## config.mk

```make
export PLATFORM = ihp-sg13g2
export DESIGN_NAME = alu_arbiter
export DESIGN_NICKNAME = d
export VERILOG_FILES = /design/src/rtl/alu_arbiter.sv
export SDC_FILE = /design/constraint.sdc
export NUM_CORES = 1
export LEC_CHECK = 0
export BUFFER_PORTS_ARGS = -buffer_cell sg13g2_buf_2
export CORE_ASPECT_RATIO = 0.8
export CORE_UTILIZATION = 49
export DETAILED_ROUTE_END_ITERATION = 8
export PLACE_DENSITY = 0.83
export SKIP_LAST_GASP = 1
export SLEW_MARGIN = 20
export SYNTH_ARGS = -nofsm -noshare
export SYNTH_HDL_FRONTEND = slang
export SYNTH_SLANG_ARGS = --single-unit
```

## constraint.sdc

```tcl
create_clock -name clk -period 1.2 [get_ports clk]
set_input_delay 0.18 -clock clk [delete_from_list [all_inputs] [get_ports clk]]
set_output_delay 0.18 -clock clk [all_outputs]
set_load 0.05 [all_outputs]
```

## src/rtl/alu_arbiter.sv

```systemverilog
// alu_arbiter: round-robin arbiter sharing one multi-cycle ALU among NREQ
// requesters, with a single operation in flight at a time.
//
// Ports
//   clk, rst                 clock, synchronous active-high reset
//   req_valid/req_ready      per-requester request handshake (ready is a one-cycle pulse)
//   req_op/req_a/req_b       packed per-requester opcode (3b) and operands (8b each)
//   rsp_valid/rsp_ready      response handshake
//   rsp_id/rsp_result        owner index and ALU result of the response
//   alu_op_code/alu_a/alu_b  registered drive to the shared ALU
//   alu_result               ALU output, valid ALU_LAT edges after operand change
//   busy                     high whenever the FSM is not idle
//   grant_cnt                (ALU_ARB_STATS_EN only) 16b saturating grant counter per requester
//
// Build option: define ALU_ARB_STATS_EN to add the grant_cnt port and counters.

`ifdef ALU_ARB_STATS_EN
// Saturating per-requester grant counter.
module alu_arb_gcnt (
  input  logic        clk,
  input  logic        rst,
  input  logic        i_inc,
  output logic [15:0] o_cnt
);
  always_ff @(posedge clk) begin
    if (rst)                          o_cnt <= '0;
    else if (i_inc && o_cnt != 16'hFFFF) o_cnt <= o_cnt + 16'd1;
  end
endmodule
`endif

module alu_arbiter #(
  parameter int NREQ    = 4,
  parameter int ALU_LAT = 1
) (
  input  logic                clk,
  input  logic                rst,
  input  logic [NREQ-1:0]     req_valid,
  output logic [NREQ-1:0]     req_ready,
  input  logic [3*NREQ-1:0]   req_op,
  input  logic [8*NREQ-1:0]   req_a,
  input  logic [8*NREQ-1:0]   req_b,
  output logic                rsp_valid,
  input  logic                rsp_ready,
  output logic [1:0]          rsp_id,
  output logic [15:0]         rsp_result,
  output logic [2:0]          alu_op_code,
  output logic [7:0]          alu_a,
  output logic [7:0]          alu_b,
  input  logic [15:0]         alu_result,
  output logic                busy
`ifdef ALU_ARB_STATS_EN
  ,
  output logic [16*NREQ-1:0]  grant_cnt
`endif
);

  localparam int CW = (ALU_LAT < 1) ? 1 : $clog2(ALU_LAT + 1);

  typedef enum logic [1:0] {S_IDLE, S_ISSUE, S_WAIT, S_RESP} state_t;

  state_t          r_state;
  logic [1:0]      r_g;
  logic [1:0]      r_ptr;
  logic [CW-1:0]   r_cnt;

  // Unpack the flat request buses so the granted requester is a plain index.
  logic [NREQ-1:0][2:0] w_op;
  logic [NREQ-1:0][7:0] w_a;
  logic [NREQ-1:0][7:0] w_b;

  for (genvar gi = 0; gi < NREQ; gi++) begin : g_unpack
    assign w_op[gi] = req_op[3*gi +: 3];
    assign w_a[gi]  = req_a[8*gi +: 8];
    assign w_b[gi]  = req_b[8*gi +: 8];
  end

  // Round-robin search: first valid requester at or after r_ptr, wrapping.
  logic [1:0] w_pick;
  logic       w_found;
  logic [2:0] w_sum;

  always_comb begin
    w_pick  = r_ptr;
    w_found = 1'b0;
    w_sum   = '0;
    for (int k = 0; k < NREQ; k++) begin
      w_sum = {1'b0, r_ptr} + 3'(k);
      if (w_sum >= 3'(NREQ)) w_sum = w_sum - 3'(NREQ);
      if (!w_found && req_valid[w_sum[1:0]]) begin
        w_pick  = w_sum[1:0];
        w_found = 1'b1;
      end
    end
  end

  // Accept pulse only while ISSUE and the granted requester still holds valid.
  always_comb begin
    req_ready = '0;
    if (r_state == S_ISSUE && req_valid[r_g]) req_ready[r_g] = 1'b1;
  end

  assign rsp_valid = (r_state == S_RESP);
  assign busy      = (r_state != S_IDLE);

  always_ff @(posedge clk) begin
    if (rst) begin
      r_state     <= S_IDLE;
      r_g         <= '0;
      r_ptr       <= '0;
      r_cnt       <= '0;
      alu_op_code <= '0;
      alu_a       <= '0;
      alu_b       <= '0;
      rsp_id      <= '0;
      rsp_result  <= '0;
    end else begin
      case (r_state)
        S_IDLE: begin
          if (|req_valid) begin
            r_g     <= w_pick;
            r_state <= S_ISSUE;
          end
        end
        S_ISSUE: begin
          if (req_valid[r_g]) begin
            alu_op_code <= w_op[r_g];
            alu_a       <= w_a[r_g];
            alu_b       <= w_b[r_g];
            r_cnt       <= CW'(ALU_LAT);
            r_state     <= S_WAIT;
          end else begin
            // Requester withdrew before acceptance: drop the grant, keep ptr.
            r_state <= S_IDLE;
          end
        end
        S_WAIT: begin
          if (r_cnt == '0) begin
            rsp_result <= alu_result;
            rsp_id     <= r_g;
            r_state    <= S_RESP;
          end else begin
            r_cnt <= r_cnt - 1'b1;
          end
        end
        S_RESP: begin
          if (rsp_ready) begin
            r_ptr   <= (r_g == 2'(NREQ - 1)) ? 2'd0 : r_g + 2'd1;
            r_state <= S_IDLE;
          end
        end
        default: r_state <= S_IDLE;
      endcase
    end
  end

`ifdef ALU_ARB_STATS_EN
  for (genvar gi = 0; gi < NREQ; gi++) begin : g_stats
    alu_arb_gcnt u_gcnt (
      .clk   (clk),
      .rst   (rst),
      .i_inc (req_ready[gi]),
      .o_cnt (grant_cnt[16*gi +: 16])
    );
  end
`else
  // No grant statistics in this build.
`endif

endmodule

```

[Yosys cells after proc, flatten, opt, wreduce, memory -nomap -nowiden]
Cells that the tools add are included.
Word-level totals
  output and inout bits: 43
  register bits: 44
Operators by class
  reductions and logical operators: 18
  bitwise gates (word level): 1
  add/subtract/negate cells: 9
  eq/ne operators: 8
  multiplexer cells: 39
  order comparisons: 10
Operator list (count)
  $bmux W8 S2: 2
  $mux W2: 13
  $mux W8: 2
  $lt A2 B3 Y1 const B: 5
  $mux W1: 11
  $bmux W1 S2: 5
  $reduce_and A2 Y1: 5
  $ge A3 B3 Y1 const B: 3
  $pmux W2 S4: 1
  $sub A2 B1 Y2 const B: 4
  $add A2 B2 Y3 const B: 2
  $bmux W3 S2: 1
  $eq A2 B2 Y1 const B: 3
  $logic_and A1 B1 Y1: 5
  $mux W4: 1
  $ne A2 B1 Y1 const B: 2
  $ne A2 B2 Y1 const B: 2
  $reduce_bool A2 Y1: 2
  $reduce_or A4 Y1: 1
  $add A2 B1 Y3 const B: 1
  $ge A2 B3 Y1 const B: 1
  $logic_not A1 Y1: 3
  $mux W3: 1
  $reduce_and A3 Y1: 1
  other kinds (8): 8

[Longest topological paths before layout]
Gate-level depths: netlist (run 1).
  depth in word-level cells: 14
  gate-level depth with buffers: 7
  mapped depth without buffers: 4

[Worst setup path after synthesis (run 1)]
Ideal clock, no wire load.
  kind: reg-to-output
  start: register r_g[1]
  end: output port req_ready[1]
  arrival time: 965 ps
  cell stages (with the launch flop): 6
  setup slack: 55 ps
  data required time: 1020 ps
  buffers on the path: 2
  path through: dfrbpq_1 buf_16 mux2_1 nand3_1 buf_2 nor2_1
Between the ends
  longest elaborated chain between the ends: 5
  elaborated cells on any way between the ends: 9
RTL lines
  from (decl): line 63  | logic [1:0] r_g;
  from (signal assigned): line 121  | r_g <= w_pick;
  $lt A2 B3 Y1 (implied by the code) or $ge A2 B1 Y1 (tied branches): line 100  | if (r_state == S_ISSUE && req_valid[r_g]) req_ready[r_g] = 1'b1;
  $logic_and A1 B1 Y1 (implied by the code): line 100
  $mux W1 (implied by the code): line 100
  $demux W1 S2: line 100
  $mux W4 (*): line 100
  to (decl): line 39  | output logic [NREQ-1:0] req_ready,
Every way passes the cells marked *; elsewhere a longest branch is shown, timed or not. The select of a mux whose other input is x is not followed.

[Final worst setup path (run 1)]
  start: register r_g[1]
  end: output port req_ready[0]
The elaborated chain is that of the path after synthesis.

==> impl_metrics.toml, run 1 <==
[detailed_routing]
detailedRoute.firstPassIterationCount = 4
detailedRoute.firstIterationViolations = 213
wl_metal3_mm = 4.88
detail_route.vias_per_cell = 5.51
wl_metal4_um = 449
drc = 0
route.final.wire_length_mm = 12.7
routed-via-count = 2593
drt-wirelength-per-cell_um = 26.9
antenna_violating_nets_post_route = 0
routedLengthmetal2_mm = 7.32

[logic_synthesis]
avgSynthCellArea_um2 = 18.8
compound_cell_area_share_of_the_yosys_netlist_pct = 13.5
flops_latches_synth = 44
yosys-top-cells-area = "dfrbpq_1 (45%), mux4_1 (15%), a21oi_1 (8.2%), nand2_1 (6.0%), buf_16 (4.7%)"
synthesis.instances = 258
post_synth_and_or_nand_nor_area_fraction_pct = 16.2
yosysWarningCount = 1
fraction_of_the_yosys_area_taken_by_sequential_cells_pct = 44.5
synthXorXnorAreaFrac_pct = 0.300
synth.cell_area_um2 = 4840
largest_family_of_logic_cells_by_synthesized_area = "simple AND/OR/NAND/NOR gates"
post_synth_mux_area_share_pct = 16.1
synth_area_leader_cell = "dfrbpq_1"
yosysUniqueCellTypes = 26
synth_top_cell_area_share_pct = 44.5

[grt]
grt_overflow = 0
number_of_antenna_violations_at_the_first_check_in_global_routing = 0
grt_max_degree = 9
grt_use_total_pct = 9.20
grt_first_pass_wirelength_mm = 18.7
grt_pass1_vias = 2630

[worst_setup_path]
setup.worst_path.class = "register to output pin"
launching_point_of_the_worst_reg2reg_path = "r_g[0]$_SDFFE_PP0P_"
r2r_setup_slack_ps = 70
crit_chain = "mux2_1 -> nand3_1 -> nor2_2 -> buf_8"
startpoint_type = "register"
critPathLaunch = "r_g[1]$_SDFFE_PP0P_"
reg2reg_to = "alu_a[3]$_SDFFE_PP0P_"
timing.critical_path.slowest_cell_delay_ps = 210
reg2regPathDepth = 5
endpoint_kind = "output pin"
critical_path.max_fanout = 4
cp_data_required_time_ps = 1020
cp.arrival_ps = 1010
crit_slowest_cell = "dfrbpq_2"
worst_setup_path_endpoint = "req_ready[0]"

[power_and_ir_drop]
leak_pwr_nw = 223
pwr_density_cell_nw_per_um2 = 511
max-vdd-ir-drop_v = 0.00555
total_chip_power_w = 0.00338

[placement]
placedInstanceArea_um2 = 6280
placement.io_buffers = 141
place.gp.congestion = 0.528
dp_hpwl_mm = 10.4

[die]
std_cell_rows = 23
core_area_um2 = 9640
die_width_um = 146
tap-cell-count = 0
ioPinCount = 142
height_of_the_die_um = 124
die_area_um2 = 18100
start_util_pct = 50.2

[clocking]
ctsHtreeMaxLevel = 3
cts_made_buffers = 9
tritoncts = "done"
tritoncts_num_sinks = 44
postCtsHoldBufs = 0
clk_pin_slew_worst_paths_ps = 50
cts-root-buf = "buf_4"
longest_clk_path_bufs = 2
insertion_delay_ps = 230

[sta]
max_slew.worst_pin.slew_ps = 282
timing_hold_violations_final = 0
worst_clock_skew_ps = 7.23
max_freq_ghz = 0.842
number_of_max_fanout_violations_in_the_final_report = 0
slew_margin_rel_pct = 88.8
fin_crit_period_ps = 1190
timing.final.setup_violations = 0
slew_viol_final = 0
setup_tns_ps = 0
final_min_period_over_clock_period_pct = 99.0
setup_repair_after_global_routing_missed_its_margin = "true"

[final_layout]
final_core_util_pct = 68.5
finalNetCount = 568
area_growth_pct = 36.4
num_antenna_cells = 0
postLayoutCellArea_um2 = 6610
fraction_of_final_layout_cells_with_drive_strength_greater_than_1_pct = 36.9

[hold_path]
holdCritStartpoint = "rst"
timing.hold.worst.class = "input pin to register"

[flow_run]
cap_viol_max_count = 0

[run_status]
status = "complete, no violations"
layer usage:
metal   vias up  part of all wire [%]  track usage [%]
Metal4        2                   3.5            0.356
Metal1     1365                     -                -
Metal2     1144                    58             24.9
Metal5        -                 0.040                0
Metal3       82                    39             13.0
metrics by stage:
stage,hold WS [ps],instances,setup slack (ps)
2_1_floorplan,286,301,55.5
3_3_place_gp,285,452,73.0
3_5_place_dp,291,452,16.8
4_1_cts,95.1,467,-98.3
5_1_grt,82.5,471,-66.9
6_report,105,471,12.4
synthesized netlist by cell type:
master	number
nor4_2	1
xnor2_1	1
nor3_1	2
nor2b_1	4
dfrbpq_1	44
mux2_1	3
a21o_1	2
buf_8	3
buf_16	5
a221oi_1	2
and3_1	2
or4_1	1
buf_1	8
and2_1	3
a21oi_1	44
nor2_2	2
buf_2	9
nand2_1	40
or2_1	4
mux4_1	19
nor2_1	8
o21ai_1	22
inv_1	2
nand2b_1	4
tiehi	1
nand3_1	22
final cells by class:
| cell class | count | area (µm²) |
|---|---|---|
| Clock inverter | 4 | 21.8 |
| Clock buffer | 9 | 131 |
| Tie cell | 44 | 319 |
| Multi-Input combinational cell | 186 | 2240 |
| Timing Repair Buffer | 182 | 1720 |
| Fill cell | 508 | 3030 |
| Inverter | 2 | 10.9 |
| Sequential cell | 44 | 2160 |
flip-flops by register name, indices dropped and copies added, names as in the netlist:
signal,count
alu_b,8
r_cnt,1
alu_op_code,3
alu_a,8
rsp_result,16
rsp_id,2
r_state,2
r_g,2
r_ptr,2
worst max-delay path: cells and delay by family (launching register included):
kind | cells | cell delay, ps
simple gates | 2 | 290
buf+inv | 1 | 110
flops | 1 | 210
mux | 1 | 160
worst min-delay path by stage:
| stage | endpoint | slack [ps] | cells past startpoint |
|---|---|---|---|
| 6_report | r_ptr[0]$_SDFFE_PP0P_ | 100 | 2 |
| 5_1_grt | r_ptr[0]$_SDFFE_PP0P_ | 80 | 2 |
| 4_1_cts | r_ptr[0]$_SDFFE_PP0P_ | 100 | 2 |
| 3_5_place_dp | alu_b[5]$_SDFFE_PP0P_ | 290 | 2 |
| 3_3_place_gp | alu_b[3]$_SDFFE_PP0P_ | 280 | 2 |
| 2_1_floorplan | rsp_result[0]$_SDFFE_PP0P_ | 290 | 2 |
cells in the final DEF, fill, tap and decap left out, drive strengths merged:
master	count
buf	191
a21oi	44
tiehi	44
dfrbpq	44
nand2	40
nand3	22
o21ai	22
mux4	19
nor2	10
inv	6
nand2b	4
or2	4
nor2b	4
mux2	3
and2	3
and3	2
a221oi	2
nor3	2
a21o	2
nor4	1
or4	1
xnor2	1
power breakdown:
part / total [W] / switching (W) / internal, W
sequential: 0.00211 / 0.0000301 / 0.00208
combinational: 0.000656 / 0.000357 / 0.000299
clock: 0.000612 / 0.000326 / 0.000286
logic make-up after synthesis:
kind of cell              after synthesis
other                                   1
buffers and inverters                  27
muxes                                  22
AOI/OAI and AO/OA                      70
xor gates and xnor gates                1
and+or+nand+nor                        93
DFF                                    44
timing repair:
item                                    CTS  global route
gates resized for setup                   7            19
setup buffers                             2             4
endpoints found under the setup margin    5            23
pin swaps                                 0             4
Note: power is estimated with default switching activity, not from simulation.
==> run 2: changes to the inputs <==
==> constraint.sdc (replaced) <==
create_clock -name clk -period 1.2 [get_ports clk]
set_input_delay 0.24 -clock clk [delete_from_list [all_inputs] [get_ports clk]]
set_output_delay 0.24 -clock clk [all_outputs]
set_load 0.05 [all_outputs]
==> run 2 against run 1 <==
  * The run now ends with setup timing unresolved
  * Clock power is 1% higher
  * Non-clock buffer count unchanged
  * Worst setup slack worse by 60 ps
  * Sequential share of layout area up 0.090 points
  * Global-route usage up 0.094 points
  * Power up 0.14%
  * Critical path type unchanged
==> impl_metrics.toml, run 2 (synthesized netlist as in run 1, its figures left out) <==
[run_status]
status = "complete, but fails checks"
violations = "setup timing"

[die]
tap-cell-count = 0
height_of_the_die_um = 124
start_util_pct = 50.2
die_area_um2 = 18100
ioPinCount = 142
std_cell_rows = 23
die_width_um = 146
core_area_um2 = 9640

[worst_setup_path]
cp_data_required_time_ps = 960
critical_path.max_fanout = 3
endpoint_kind = "output pin"
crit_slowest_cell = "dfrbpq_2"
startpoint_type = "register"
setup.worst_path.class = "register to output pin"
cp.arrival_ps = 1010
crit_chain = "mux2_1 -> nand3_1 -> nor2_2 -> buf_8"
timing.critical_path.slowest_cell_delay_ps = 210

[final_layout]
layout_commonest_cell = "buf_2"
area_growth_pct = 36.0
top_regs = "rsp_result x16, alu_a x8, alu_b x8"
finalNetCount = 568
final_core_util_pct = 68.3
largest_register_ffs = 16
fraction_of_final_layout_cells_with_drive_strength_greater_than_1_pct = 37.4
most-common-layout-cells = "buf_2 (149), a21oi_1 (44), tiehi (44)"
num_antenna_cells = 0
registers.top_by_ff_count = "rsp_result"
filler_cell_count = 474

[detailed_routing]
antenna_violating_nets_post_route = 0
routed-via-count = 2634
detail_route.vias_per_cell = 5.59
drc = 0
detailedRoute.firstPassIterationCount = 4
detailedRoute.firstIterationViolations = 166
wl_metal3_mm = 4.88
drt-wirelength-per-cell_um = 26.5
wl_metal4_um = 435
routedLengthmetal2_mm = 7.19
route.final.wire_length_mm = 12.5

[sta]
slew_margin_rel_pct = 89.2
setup_repair_after_global_routing_missed_its_margin = "true"
fin_crit_period_ps = 1250
max_slew.worst_pin.slew_ps = 271
worst_clock_skew_ps = 4.70
final_min_period_over_clock_period_pct = 104
setup_tns_ps = -54.5
slew_viol_final = 0
layout_setup_ws_ps = -47.2
number_of_max_fanout_violations_in_the_final_report = 0
timing.final.setup_violations = 2
max_freq_ghz = 0.802
timing_hold_violations_final = 0

[clocking]
longest_clk_path_bufs = 2
postCtsHoldBufs = 0
clk_pin_slew_worst_paths_ps = 50
tritoncts_num_sinks = 44
insertion_delay_ps = 230
cts-root-buf = "buf_4"
tritoncts = "done"
ctsHtreeMaxLevel = 3
cts_made_buffers = 9

[placement]
placement.io_buffers = 141
place.gp.congestion = 0.539
dp_hpwl_mm = 10.3

[grt]
grt_max_degree = 9
grt_use_total_pct = 9.30
grt_overflow = 0
grt_first_pass_wirelength_mm = 18.6
grt_pass1_vias = 2638
number_of_antenna_violations_at_the_first_check_in_global_routing = 0

[hold_path]
timing.hold.worst.class = "input pin to register"

[power_and_ir_drop]
pwr_density_cell_nw_per_um2 = 514
max-vdd-ir-drop_v = 0.00675
leak_pwr_nw = 231

[flow_run]
cap_viol_max_count = 0
[run 2: cell count changes in the layout (fill, tap and decap cells not counted)]
cell	delta
or2_2	-1
buf_8	+1
or2_1	+1
buf_2	+3
buf_1	-3
buf_16	-1
[run 2: critical path: cells and delay by family, from the launching register on]
family	cells	cell delay [ps]
flip-flops	1	210
multiplexers	1	160
buffers and inverters	1	110
AND/OR/NAND/NOR	2	310
[run 2: power by group]
group / internal (W) / switching (W)
clock network: 0.000286 / 0.000334
registers: 0.00208 / 0.0000309
logic: 0.000298 / 0.000353
[run 2: repair_timing]
| item | 4_1_cts | 5_1_grt |
|---|---|---|
| pin swaps | 2 | 2 |
| gates resized for setup | 12 | 12 |
| setup buffers | 3 | 1 |
| setup endpoints to repair | 4 | 22 |
[run 2: stage by stage]
step	cell area (µm²)	total power (W)	hold WS (ps)	instances	worst slack [ps]
after floorplan	5160	0.00256	307	301	0.232
after global placement	6300	0.00274	283	454	60.6
after detailed placement	6300	0.00276	292	454	-15.1
after CTS	6530	0.00338	162	470	-50.3
after global routing	6590	0.00351	144	471	-115
final	6590	0.00338	174	471	-47.2
[run 2: cell type report]
| cell class | instances | area, µm² | area share [%] |
|---|---|---|---|
| clock inverters | 4 | 21.8 | 0.330 |
| flip-flops and latches | 44 | 2160 | 32.8 |
| inverters | 2 | 10.9 | 0.165 |
| clock buffers | 9 | 131 | 1.98 |
| multi-input cells | 186 | 2240 | 34.0 |
| tie cells | 44 | 319 | 4.85 |
| repair buffers | 182 | 1700 | 25.9 |
[run 2: final timing paths]
kind	startpoint	slack, ps	depth (start not counted)	endpoint
max	r_g[1]$_SDFFE_PP0P_	-50	4	req_ready[1]
min	alu_result[15]	170	3	rsp_result[15]$_SDFFE_PP0P_
max reg2reg	r_g[1]$_SDFFE_PP0P_	60	6	alu_op_code[0]$_SDFFE_PP0P_
min reg2reg	rsp_result[12]$_SDFFE_PP0P_	300	2	rsp_result[12]$_SDFFE_PP0P_
[run 2: metal layers]
layer | track usage (%) | share of wire, % | up-vias
Metal1 | - | - | 1364
Metal2 | 25.8 | 57 | 1183
Metal3 | 12.9 | 39 | 87
Metal4 | 0.127 | 3.5 | 0
Metal5 | 0 | 0 | -
==> run 3: changes to the inputs <==
- CELL_PAD_IN_SITES_DETAIL_PLACEMENT: not set -> 0
- CELL_PAD_IN_SITES_GLOBAL_PLACEMENT: not set -> 1
- CORE_UTILIZATION: 49 -> 37
- PLACE_DENSITY: 0.83 -> not set
- PLACE_DENSITY_LB_ADDON: not set -> 0.1
==> run 3 against run 2 <==
  * The flow still finishes with violations (setup timing)
  * Critical path depth increased by 1
  * Cell count increased by 0.64%
  * Clock-buffer cell count unchanged
  * Die area increased by 24%
  * Worst setup slack improved by 23 ps
  * Critical path type unchanged
  * Combinational power increased by 2%
  * Non-clock buffer count increased by 3
==> impl_metrics.toml, run 3 (synthesized netlist as in run 1, its figures left out) <==
[sta]
fin_crit_period_ps = 1220
number_of_max_fanout_violations_in_the_final_report = 0
timing.final.setup_violations = 3
max_slew.worst_pin.slew_ps = 251
final_min_period_over_clock_period_pct = 102
max_freq_ghz = 0.817
layout_setup_ws_ps = -24.0
slew_viol_final = 0
worst_clock_skew_ps = 3.11
holdWs_ps = 175
slew_margin_rel_pct = 90.0
setup_repair_after_global_routing_missed_its_margin = "true"
timing_hold_violations_final = 0

[detailed_routing]
route.final.wire_length_mm = 12.2
detail_route.vias_per_cell = 5.24
detailedRoute.firstIterationViolations = 85
detailedRoute.firstPassIterationCount = 4
drc = 0
antenna_violating_nets_post_route = 0
drt-wirelength-per-cell_um = 25.8
routed-via-count = 2486

[grt]
metal4_track_usage_gr_pct = 0
metal3_usage_pct = 12.0
grt_overflow = 0
grt_first_pass_wirelength_mm = 18.0
number_of_antenna_violations_at_the_first_check_in_global_routing = 0
grt_use_total_pct = 7.24
grtUsagemetal2_pct = 17.4
grt_max_degree = 9
grt-busiest-layer = "Metal2"
grt_pass1_vias = 2618

[placement]
place.gp.congestion = 0.496
placement.io_buffers = 141
placedInstanceArea_um2 = 6370
dp_hpwl_mm = 10.2

[clocking]
ctsHtreeMaxLevel = 3
insertion_delay_ps = 230
tritoncts = "done"
longest_clk_path_bufs = 2
cts-root-buf = "buf_4"
clk_pin_slew_worst_paths_ps = 50
cts_made_buffers = 9
tritoncts_num_sinks = 44

[final_layout]
registers.top_by_ff_count = "rsp_result"
layout_commonest_cell = "buf_2"
largest_register_ffs = 16
postLayoutCellArea_um2 = 6690
num_antenna_cells = 0
filler_cell_count = 741
finalNetCount = 571
top_regs = "rsp_result x16, alu_a x8, alu_b x8"
multi_input_comb_area_um2 = 2250
most-common-layout-cells = "buf_2 (145), a21oi_1 (44), tiehi (44)"
fraction_of_final_layout_cells_with_drive_strength_greater_than_1_pct = 38.0
seq_area_um2 = 2160
area_growth_pct = 38.2

[worst_setup_path]
reg2regPathDepth = 7
setup.worst_path.class = "register to output pin"
endpoint_kind = "output pin"
critPathLaunch = "r_g[1]$_SDFFE_PP0P_"
r2r_setup_slack_ps = 90
launching_point_of_the_worst_reg2reg_path = "r_g[1]$_SDFFE_PP0P_"
cp.arrival_ps = 980
worst_setup_path_endpoint = "req_ready[0]"
reg2reg_to = "alu_op_code[1]$_SDFFE_PP0P_"
cp_data_required_time_ps = 960
startpoint_type = "register"
critical_path.max_fanout = 3

[die]
ioPinCount = 142
die_width_um = 163
start_util_pct = 38.7
die_area_um2 = 22400
tap-cell-count = 0
height_of_the_die_um = 137
core_area_um2 = 12500
std_cell_rows = 26

[flow_run]
cap_viol_max_count = 0

[power_and_ir_drop]
leak_pwr_nw = 399
max-vdd-ir-drop_v = 0.00874
pwr_density_cell_nw_per_um2 = 507

[run_status]
status = "complete, but fails checks"
violations = "setup timing"

[hold_path]
timing.hold.worst.class = "input pin to register"
-- run 3: final cells by class --
| class | count | share of cell area [%] |
|---|---|---|
| Timing Repair Buffer | 185 | 27.0 |
| Clock buffer | 9 | 1.95 |
| Tie cell | 44 | 4.77 |
| Inverter | 2 | 0.163 |
| Multi-Input combinational cell | 186 | 33.6 |
| Sequential cell | 44 | 32.3 |
| Clock inverter | 4 | 0.325 |
-- run 3: metal layers --
metal,vias up,wire length (µm),share of wire (%)
Metal5,-,0,0
Metal4,0,24,0.20
Metal3,9,5570,46
Metal2,1104,6610,54
Metal1,1373,-,-
-- run 3: repair_timing --
| action | 4_1_cts | 5_1_grt |
|---|---|---|
| pin swaps | 1 | 2 |
| gates resized for setup | 13 | 15 |
| setup endpoints to repair | 4 | 25 |
| hold buffers | 0 | 0 |
| setup buffers | 5 | 1 |
-- run 3: where the power goes --
group	switching (W)	total (W)	internal, W
Clock	0.000335	0.000621	0.000286
Sequential	0.0000281	0.00211	0.00208
Combinational	0.000351	0.000665	0.000313
-- run 3: critical path, cell delays in order (launching register included) --
cell	delay, ps
dfrbpq_2	200
mux2_1	150
nand3_1	130
buf_8	110
nor2_2	60
buf_8	100
-- run 3: worst min-delay path by stage --
stage / startpoint / end / depth (start not counted) / slack, ps
2_1_floorplan: r_cnt$_SDFFE_PP0P_ / r_cnt$_SDFFE_PP0P_ / 2 / 310
3_3_place_gp: rsp_id[1]$_SDFFE_PP0P_ / rsp_id[1]$_SDFFE_PP0P_ / 2 / 280
3_5_place_dp: rsp_id[1]$_SDFFE_PP0P_ / rsp_id[1]$_SDFFE_PP0P_ / 2 / 290
4_1_cts: alu_result[11] / rsp_result[11]$_SDFFE_PP0P_ / 3 / 160
5_1_grt: alu_result[11] / rsp_result[11]$_SDFFE_PP0P_ / 3 / 140
6_report: alu_result[8] / rsp_result[8]$_SDFFE_PP0P_ / 3 / 180
-- run 3: through the flow --
step / power, W / instances / setup WS (ps) / util, % / setup TNS, ps
6_report: 0.00339 / 474 / -24.0 / 53.5 / -30.3
3_3_place_gp: 0.00277 / 457 / 67.4 / 50.9 / 0
5_1_grt: 0.00354 / 474 / -113 / 53.5 / -349
3_5_place_dp: 0.00278 / 457 / 37.4 / 50.9 / 0
4_1_cts: 0.00341 / 475 / -48.8 / 52.9 / -239
2_1_floorplan: 0.00256 / 301 / 0.232 / - / 0
